===== src/rtl/writeback_stage_if.sv =====
// Execute-to-writeback result handshake: result, destination register and
// one-hot op flags, transferred when ex_valid && ex_ready at a clk edge.
interface writeback_stage_if #(
  parameter int DSIZE = 32,
  parameter int ASIZE = 5
);
  logic             ex_valid;
  logic             ex_ready;
  logic [DSIZE-1:0] ex_result;
  logic [ASIZE-1:0] ex_rd;
  logic [3:0]       ex_flags;

  modport master (output ex_valid, ex_result, ex_rd, ex_flags, input ex_ready);
  modport slave  (input ex_valid, ex_result, ex_rd, ex_flags, output ex_ready);
endinterface


===== src/rtl/writeback_stage.sv =====
// FPU writeback stage: buffers execute results in a small FIFO, commits one per
// cycle to the register file and tracks a busy scoreboard. Option: WB_BYPASS_EN.
module writeback_stage #(
  parameter int DSIZE = 32,
  parameter int ASIZE = 5,
  parameter int DEPTH = 2
) (
  input  logic                  clk,
  input  logic                  reset_n,
  writeback_stage_if.slave      ex,
  input  logic                  iss_valid,
  input  logic [ASIZE-1:0]      iss_rd,
  input  logic                  rf_block,
  output logic                  rf_we,
  output logic [ASIZE-1:0]      rf_waddr,
  output logic [DSIZE-1:0]      rf_wdata,
  output logic [2**ASIZE-1:0]   busy,
  output logic [15:0]           wb_count,
  output logic                  flag_err,
  output logic                  byp_valid,
  output logic [ASIZE-1:0]      byp_addr,
  output logic [DSIZE-1:0]      byp_data
);

  localparam int PW   = $clog2(DEPTH);
  localparam int NREG = 2**ASIZE;

  logic [DSIZE-1:0] data_mem_q [DEPTH];
  logic [ASIZE-1:0] rd_mem_q   [DEPTH];

  logic [PW-1:0]    wr_ptr_q, wr_ptr_d;
  logic [PW-1:0]    rd_ptr_q, rd_ptr_d;
  logic [PW:0]      count_q, count_d;
  logic             rf_we_q, rf_we_d;
  logic [ASIZE-1:0] rf_waddr_q, rf_waddr_d;
  logic [DSIZE-1:0] rf_wdata_q, rf_wdata_d;
  logic [NREG-1:0]  busy_q, busy_d;
  logic [15:0]      wb_count_q, wb_count_d;
  logic             flag_err_q, flag_err_d;

  logic             full, empty, push, pop;
  logic [ASIZE-1:0] head_rd;
  logic [DSIZE-1:0] head_data;

  // ready depends on registered occupancy only, so a same-cycle pop never frees a slot
  assign full      = (count_q == (PW+1)'(DEPTH));
  assign empty     = (count_q == '0);
  assign ex.ex_ready = !full;
  assign push      = ex.ex_valid && !full;
  assign pop       = !empty && !rf_block;
  assign head_rd   = rd_mem_q[rd_ptr_q];
  assign head_data = data_mem_q[rd_ptr_q];

  // NOTE: FIFO storage has no reset; the pointers alone define which entries are live.
  always_ff @(posedge clk) begin
    if (push) begin
      data_mem_q[wr_ptr_q] <= ex.ex_result;
      rd_mem_q[wr_ptr_q]   <= ex.ex_rd;
    end
  end

  always_comb begin
    // NOTE: every output of this block gets a default first so no latch is inferred.
    wr_ptr_d   = wr_ptr_q;
    rd_ptr_d   = rd_ptr_q;
    count_d    = count_q;
    rf_we_d    = 1'b0;
    rf_waddr_d = rf_waddr_q;
    rf_wdata_d = rf_wdata_q;
    busy_d     = busy_q;
    wb_count_d = wb_count_q;
    flag_err_d = flag_err_q;

    if (push) begin
      wr_ptr_d = wr_ptr_q + 1'b1;
      if ($countones(ex.ex_flags) != 1) flag_err_d = 1'b1;
    end

    if (pop) begin
      rd_ptr_d       = rd_ptr_q + 1'b1;
      rf_we_d        = (head_rd != '0);
      rf_waddr_d     = head_rd;
      rf_wdata_d     = head_data;
      wb_count_d     = wb_count_q + 16'd1;
      busy_d[head_rd] = 1'b0;
    end

    case ({push, pop})
      2'b10:   count_d = count_q + 1'b1;
      2'b01:   count_d = count_q - 1'b1;
      default: count_d = count_q;
    endcase

    // Applied after the clear: a newer issue to the same register stays pending
    if (iss_valid && (iss_rd != '0)) busy_d[iss_rd] = 1'b1;
    busy_d[0] = 1'b0;
  end

  // NOTE: sequential state uses non-blocking assignments only; next-state logic above is blocking.
  always_ff @(posedge clk) begin
    if (!reset_n) begin
      wr_ptr_q   <= '0;
      rd_ptr_q   <= '0;
      count_q    <= '0;
      rf_we_q    <= 1'b0;
      rf_waddr_q <= '0;
      rf_wdata_q <= '0;
      busy_q     <= '0;
      wb_count_q <= '0;
      flag_err_q <= 1'b0;
    end else begin
      wr_ptr_q   <= wr_ptr_d;
      rd_ptr_q   <= rd_ptr_d;
      count_q    <= count_d;
      rf_we_q    <= rf_we_d;
      rf_waddr_q <= rf_waddr_d;
      rf_wdata_q <= rf_wdata_d;
      busy_q     <= busy_d;
      wb_count_q <= wb_count_d;
      flag_err_q <= flag_err_d;
    end
  end

  assign rf_we    = rf_we_q;
  assign rf_waddr = rf_waddr_q;
  assign rf_wdata = rf_wdata_q;
  assign busy     = busy_q;
  assign wb_count = wb_count_q;
  assign flag_err = flag_err_q;

`ifdef WB_BYPASS_EN
  // Head entry exposed before commit so decode can forward it
  assign byp_valid = !empty && (head_rd != '0);
  assign byp_addr  = head_rd;
  assign byp_data  = head_data;
`else
  assign byp_valid = 1'b0;
  assign byp_addr  = '0;
  assign byp_data  = '0;
`endif

endmodule


===== src/flat_wrapper.sv =====
// flat-port wrapper written by rule: the top's interface ports become plain ports
module writeback_stage_flat 
#(
  parameter int DSIZE = 32,
  parameter int ASIZE = 5,
  parameter int DEPTH = 2
)
  (clk, reset_n, iss_valid, iss_rd, rf_block, rf_we, rf_waddr, rf_wdata, busy, wb_count, flag_err, byp_valid, byp_addr, byp_data, ex_ex_valid, ex_ex_result, ex_ex_rd, ex_ex_flags, ex_ex_ready);
  writeback_stage_if #(.DSIZE(DSIZE), .ASIZE(ASIZE)) ex_i ();
  input  logic clk;
  input  logic reset_n;
  input  logic iss_valid;
  input  logic [ASIZE-1:0] iss_rd;
  input  logic rf_block;
  output logic rf_we;
  output logic [ASIZE-1:0] rf_waddr;
  output logic [DSIZE-1:0] rf_wdata;
  output logic [2**ASIZE-1:0] busy;
  output logic [15:0] wb_count;
  output logic flag_err;
  output logic byp_valid;
  output logic [ASIZE-1:0] byp_addr;
  output logic [DSIZE-1:0] byp_data;
  input wire logic [$bits(ex_i.ex_valid)-1:0] ex_ex_valid;
  input wire logic [$bits(ex_i.ex_result)-1:0] ex_ex_result;
  input wire logic [$bits(ex_i.ex_rd)-1:0] ex_ex_rd;
  input wire logic [$bits(ex_i.ex_flags)-1:0] ex_ex_flags;
  output wire logic [$bits(ex_i.ex_ready)-1:0] ex_ex_ready;
  assign ex_i.ex_valid = ex_ex_valid;
  assign ex_i.ex_result = ex_ex_result;
  assign ex_i.ex_rd = ex_ex_rd;
  assign ex_i.ex_flags = ex_ex_flags;
  assign ex_ex_ready = ex_i.ex_ready;
  writeback_stage #(.DSIZE(DSIZE), .ASIZE(ASIZE), .DEPTH(DEPTH)) u_core (.clk(clk), .reset_n(reset_n), .ex(ex_i), .iss_valid(iss_valid), .iss_rd(iss_rd), .rf_block(rf_block), .rf_we(rf_we), .rf_waddr(rf_waddr), .rf_wdata(rf_wdata), .busy(busy), .wb_count(wb_count), .flag_err(flag_err), .byp_valid(byp_valid), .byp_addr(byp_addr), .byp_data(byp_data));
endmodule

===== config.mk =====
export PLATFORM = ihp-sg13g2
export DESIGN_NAME = writeback_stage_flat
export DESIGN_NICKNAME = d
export VERILOG_FILES = /design/src/rtl/writeback_stage_if.sv /design/src/rtl/writeback_stage.sv /design/src/flat_wrapper.sv
export SDC_FILE = /design/constraint.sdc
export NUM_CORES = 1
export LEC_CHECK = 0
export ABC_AREA = 1
export BUFFER_PORTS_ARGS = -buffer_cell sg13g2_buf_1
export CELL_PAD_IN_SITES_DETAIL_PLACEMENT = 1
export CELL_PAD_IN_SITES_GLOBAL_PLACEMENT = 1
export CORE_ASPECT_RATIO = 1.75
export CORE_MARGIN = 20
export CORE_UTILIZATION = 43
export DETAILED_ROUTE_END_ITERATION = 8
export HOLD_SLACK_MARGIN = 0.15
export PLACE_DENSITY_LB_ADDON = 0.25
export SLEW_MARGIN = 20
export SYNTH_ARGS = -nofsm -noshare
export SYNTH_HDL_FRONTEND = slang
export SYNTH_SLANG_ARGS = --single-unit

===== constraint.sdc =====
create_clock -name clk -period 1.6 [get_ports clk]
set_clock_uncertainty 0.05 [all_clocks]
set_input_delay 0.08 -clock clk [delete_from_list [all_inputs] [get_ports clk]]
set_output_delay 0.08 -clock clk [all_outputs]
set_load 0.01 [all_outputs]

== After elaboration in Yosys (flattened, before gate mapping) ==
Memories as Yosys holds them, arrays and structs flattened. A register that Yosys moved wholly into a read port is not among the register bits.
Cells that the tools add are included.
W data, S select, Z words.
Storage, ports and cells
  word-level logic and storage cells: 56
  register bits: 59
  memories: 2
  RAM bits: 74
Memories
  u_core.data_mem_q: words 2, width 32, rd ports 1, clocked after memory_dff 1, write ports 1, RTL line writeback_stage.sv:28  | logic [DSIZE-1:0] data_mem_q [DEPTH];
  u_core.rd_mem_q: words 2, width 5, rd ports 1, clocked after memory_dff 1, write ports 1, RTL line writeback_stage.sv:29  | logic [ASIZE-1:0] rd_mem_q [DEPTH];
Cells by class
  reduce and logical (&&, ||, !) cells: 15
  $add $sub $neg: 8
  magnitude comparators: 4
  muxes and demuxes: 11
  bitwise gates (word level): 3
  eq/ne operators: 4
Operators with widths (count)
  $mux W32: 2
  $add A32 B32 Y32: 1
  $and A32 B32 Y32: 1
  $ne A32 B2 Y1 const B: 1
  $not A32 Y32: 1
  $or A32 B32 Y32: 1
  $add A16 B1 Y16 const B: 1
  $lt A5 B6 Y1 const B: 2
  $demux W1 S5: 2
  $ge A5 B1 Y1 const B: 2
  $reduce_bool A5 Y1: 2
  $mux W1: 6
  $logic_and A1 B1 Y1: 5
  $add A1 B1 Y2: 2
  $eq A2 B2 Y1 const B: 2
  $logic_not A1 Y1: 4
  $pmux W2 S2: 1
  $reduce_and A2 Y1: 2
  $add A1 B1 Y1 const B: 2
  $add A2 B1 Y2 const B: 1
  $eq A2 B1 Y1 const B: 1
  $logic_not A2 Y1: 1
  $reduce_bool A2 Y1: 1
  $sub A2 B1 Y2 const B: 1

== Depth between registers and ports, before layout ==
  depth in word-level cells: 9
  gate-level depth with buffers: 11
  depth with buffers taken out: 10

== Least setup slack after synthesis ==
Ideal clock, no wire load.
  path type: flip-flop to flip-flop
  start: reg u_core.count_q[1]
  end: reg u_core.wb_count_q[15] (netlist: u_core.wb_count[15])
  path buffers: 1
  period minus slack after synthesis: 1.436 ns
  arrival time: 1.267 ns
  library setup time: 0.120 ns
  cell stages (with the launch flop): 11
  slack: 0.164 ns
  cell sequence: dfrbpq_1 -> nor2_2 -> nor2_2 -> buf_8 -> nand4_1 -> nor3_2 -> nand4_1 -> nor3_2 -> nand3_1 -> nand2b_1 -> nor2b_2
On the way
  longest elaborated chain between the ends: 3
Ends and longest elaborated chain
  start: declaration: RTL line writeback_stage.sv:33  | logic [PW:0] count_q, count_d;
  start signal: assignment: RTL line writeback_stage.sv:114  | count_q <= count_d;
  $logic_not A2 Y1: RTL line writeback_stage.sv:47  | assign empty = (count_q == '0);
  $logic_not A1 Y1: RTL line writeback_stage.sv:50  | assign pop = !empty && !rf_block;
  $logic_and A1 B1 Y1: RTL line writeback_stage.sv:50
  end signal: assignment: RTL line writeback_stage.sv:119  | wb_count_q <= wb_count_d;
  end: declaration: RTL line writeback_stage.sv:38  | logic [15:0] wb_count_q, wb_count_d;
Every way passes these cells.
A chain may end at the register's enable or synchronous reset.

== Worst setup path after layout ==
  start: in iss_rd[4]
  end: reg u_core.busy_q[2] (netlist: u_core.busy[2])
On the way
  longest elaborated chain between the ends: 6
  elaborated cells between the ends (all ways): 9
Ends and longest elaborated chain
  start: declaration: RTL line flat_wrapper.sv:13  | input logic [ASIZE-1:0] iss_rd;
  $lt A5 B6 Y1 (not written as such) / $ge A5 B1 Y1 (equally long branches): RTL line writeback_stage.sv:95  | if (iss_valid && (iss_rd != '0)) busy_d[iss_rd] = 1'b1;
  $logic_and A1 B1 Y1 (not written as such): RTL line writeback_stage.sv:95
  $mux W1 (not written as such): RTL line writeback_stage.sv:95
  $demux W1 S5: RTL line writeback_stage.sv:95
  $or A32 B32 Y32 (no line)
  $mux W32 *: RTL line writeback_stage.sv:95
  end signal: assignment: RTL line writeback_stage.sv:118  | busy_q <= busy_d;
  end: declaration: RTL line writeback_stage.sv:37  | logic [NREG-1:0] busy_q, busy_d;
Mark *: on every way between the ends. The rest lies on a longest branch, timed or not.

==> results_dict.tcl <==
set metrics [dict create \
    ant_nets 0 \
    dpl.hpwl_um 22900 \
    crit_type "in2reg" \
    synth-seq-area-share_pct 60.1 \
    fin_total_pwr_uw 13000 \
    synth-simple-area-share_pct 15.4 \
    vdd_drop_max_mv 9.99 \
    via_count 6482 \
    antenna_cells 0 \
    tapCellCount 0 \
    cts.clk_slew.worst_paths_ns 0.03 \
    portBuffers 137 \
    violations "fanout limit" \
    grt_usage_pct 8.78 \
    fin_tns_setup_ns 0 \
    stdcell_area_um2 18400 \
    crit_chain "dlygate4sd3_1 > buf_1 > nor3_1 > dlygate4sd3_1 > nand3_1 > dlygate4sd3_1 > a21oi_1" \
    place_area_um2 15800 \
    yosysTopAreaCell "dfrbpq_1" \
    io-pin-count 177 \
    synth_top_area_share_pct 60.1 \
    max_cap_violations 0 \
    cts_sinks 165 \
    wl_metal3_um 12300 \
    grt_max_degree 17 \
    cellPowerDensity_nw_per_um2 708 \
    worstPathMaxFanout 8 \
    grt_overflow 0 \
    synth_cell_type_count 22 \
    hold_class "in2reg" \
    grt_pass1_vias 7068 \
    drtIter0Drc 233 \
    cp.required_ns 1.79 \
    seqPwrFrac_pct 53.6 \
    grt_pass1_wl_um 48100 \
    synth_mux_area_share_pct 0.135 \
    yosys.area_share.xor_xnor_pct 0.108 \
    gp_congestion 0.556 \
    cp.arrival_ns 1.76 \
    drt_first_pass_iters 4 \
    wl_metal2_um 18200 \
    die-area_um2 47600 \
    cellLeakagePower_uw 0.756 \
    wirelength_um 30800 \
    antenna_found_initial 0 \
    drc 0 \
    synthTopCellsByArea "dfrbpq_1, a21oi_1, o21ai_1" \
    status "finished, violations left" \
    clkPwrFrac_pct 33.5 \
    clk_latency_ns 0.37 \
    synthCells 824 \
    cts_tree "built" \
    core_um2 30800 \
    rsz0062_at_grt "true" \
    die_width_um 174 \
    ys_seq_elements 165 \
    syn2layout_area_growth_pct 36.7 \
    final-setup-viol-count 0 \
    synth_comb_area_leader "compound AO/OA/AOI/OAI gates" \
    crit_path_frequent_cell "dlygate4sd3_1" \
    p_comb_share_pct 12.9 \
    worstMarginPinSlew_ns 0.457 \
    clockRootBuffer "buf_8" \
    critPathLaunchType "input port" \
    max_freq_ghz 0.639 \
    min_period_ns 1.56 \
    intPower_uw 10300 \
    slew_headroom_pct 81.8 \
    route.metal4.wl_um 208 \
    wl_per_cell_um 24.1 \
    rows 61 \
    period_share_pct 97.8 \
    cts_max_level 5 \
    end_kind "flop" \
    crit_slowest_cell "dlygate4sd3_1" \
    die_h_um 274 \
    cts_buffers 49 \
    drv_fanout 1 \
    swShare_pct 20.7 \
    post-route-util_pct 59.7 \
    ys_warn_count 1 \
    critical_path.max_stage_delay_ns 0.44 \
    start_util_pct 43.7 \
    drv_slew 0 \
    cts-root-to-sink-buffers 3 \
    viasPerCell 5.08 \
    hold_viol 0 \
    layout.nets 1323 \
    drive_above_1_share_pct 4.86 \
    synthesis.area_um2 13400 \
    p_sw_uw 2690 \
    synth_compound_area_share_pct 16.8 \
    synth.avg_cell_area_um2 16.3 \
]
==> layout make-up <==
cell class              instances  area [um^2]
clock inverters                 5         27.2
repair buffers                281         2570
inverters                      64          348
tie cells                     204         1480
fillers                      2098        12400
multi-input cells             507         4360
flip-flops and latches        165         8090
clock buffers                  49         1500
==> path summary, 6_finish.rpt <==
| path | start | endpoint | slack [ns] | depth (start not counted) |
|---|---|---|---|---|
| worst min-delay path | ex_ex_result[6] | u_core.data_mem_q[1][6]$_DFFE_PP_ | 0.21 | 4 |
| worst max-delay path | iss_rd[4] | u_core.busy[2]$_SDFF_PN0_ | 0.04 | 7 |
| worst min register to register | u_core.data_mem_q[0][27]$_DFFE_PP_ | u_core.data_mem_q[0][27]$_DFFE_PP_ | 0.24 | 2 |
| worst max register to register | u_core.count_q[1]$_SDFFE_PN0P_ | u_core.wb_count[15]$_SDFFE_PN0P_ | 0.05 | 9 |
==> state kept, by name, summed over array words and instances, names as in the netlist, named ones only <==
register and count:
u_core.wb_count 16, u_core.rd_ptr_q 1, u_core.rf_waddr 5, u_core.rf_we 1, u_core.rf_wdata 32, u_core.flag_err 1, u_core.data_mem_q 64, u_core.count_q 2
u_core.busy 31, u_core.wr_ptr_q 1, u_core.rd_mem_q 10
==> cells in the mapped netlist <==
| cell type | instances |
|---|---|
| nor2_2 | 2 |
| nor2b_2 | 2 |
| o21ai_1 | 107 |
| nor3_1 | 20 |
| inv_1 | 64 |
| mux2_1 | 1 |
| nand2b_1 | 11 |
| nand3b_1 | 2 |
| nor2_1 | 74 |
| nor3_2 | 2 |
| dfrbpq_1 | 165 |
| and2_1 | 2 |
| nand3_1 | 13 |
| nand2_1 | 90 |
| tiehi | 1 |
| a21oi_1 | 142 |
| buf_1 | 85 |
| buf_8 | 1 |
| nand4_1 | 5 |
| xor2_1 | 1 |
| tielo | 1 |
| nor2b_1 | 33 |
==> through the flow <==
step | hold slack (ns) | worst slack [ns] | std cells
after floorplan | 0.144 | 0.164 | 1026
after global placement | 0.211 | 0.119 | 1154
after detailed placement | 0.214 | 0.0489 | 1154
after CTS | 0.190 | 0.0329 | 1266
after global routing | 0.203 | -0.0485 | 1275
final | 0.214 | 0.0357 | 1275
==> cells by family (layout without fill, tap and decap cells) <==
kind of cell           count (synthesis)  after routing
AO/OA/AOI/OAI                        249            249
XOR/XNOR                               1              1
buffers and inverters                150            399
flip-flops                           165            165
multiplexers                           1              1
other                                  2            204
AND/OR/NAND/NOR                      256            256
==> cells in the final DEF, fill, tap and decap left out, types with 5 or more instances in the layout <==
cell type	count
buf_1	222
nor3_1	20
dlygate4sd3_1	58
a21oi_1	142
nand4_1	5
tiehi	165
nor2_1	74
nand2b_1	11
buf_8	33
buf_16	16
nand2_1	89
inv_1	69
nor2b_1	33
dfrbpq_2	5
o21ai_1	107
nand3_1	13
tielo	39
dfrbpq_1	160
==> metal layers <==
metal	part of all wire, %	global-route usage (%)	vias up
Metal5	0	0	-
Metal4	0.68	0	0
Metal3	40	12.5	52
Metal2	59	24.0	2924
Metal1	-	-	3506
==> power by group through the flow <==
stage	Clock (uW)	Combinational (uW)	Sequential, uW
6_report	4360	1680	6980
5_1_grt	4600	1910	7040
4_1_cts	4420	1660	6980
3_5_place_dp	0	1560	7020
3_3_place_gp	0	1520	7000
2_1_floorplan	0	1050	6970
==> what timing repair did <==
| item | 4_1_cts | 5_1_grt |
|---|---|---|
| gates resized for setup | 0 | 6 |
| endpoints found under the hold margin | 127 | 0 |
| setup buffers | 0 | 9 |
| hold buffers | 58 | 0 |
| setup endpoints to repair | 0 | 5 |
==> critical path: cells and delay by family <==
family	cells	cell delay, ns
simple gates	2	0.23
buf+inv	4	1.35
compound gates	1	0.09
Power figures use the tool's default switching activity.
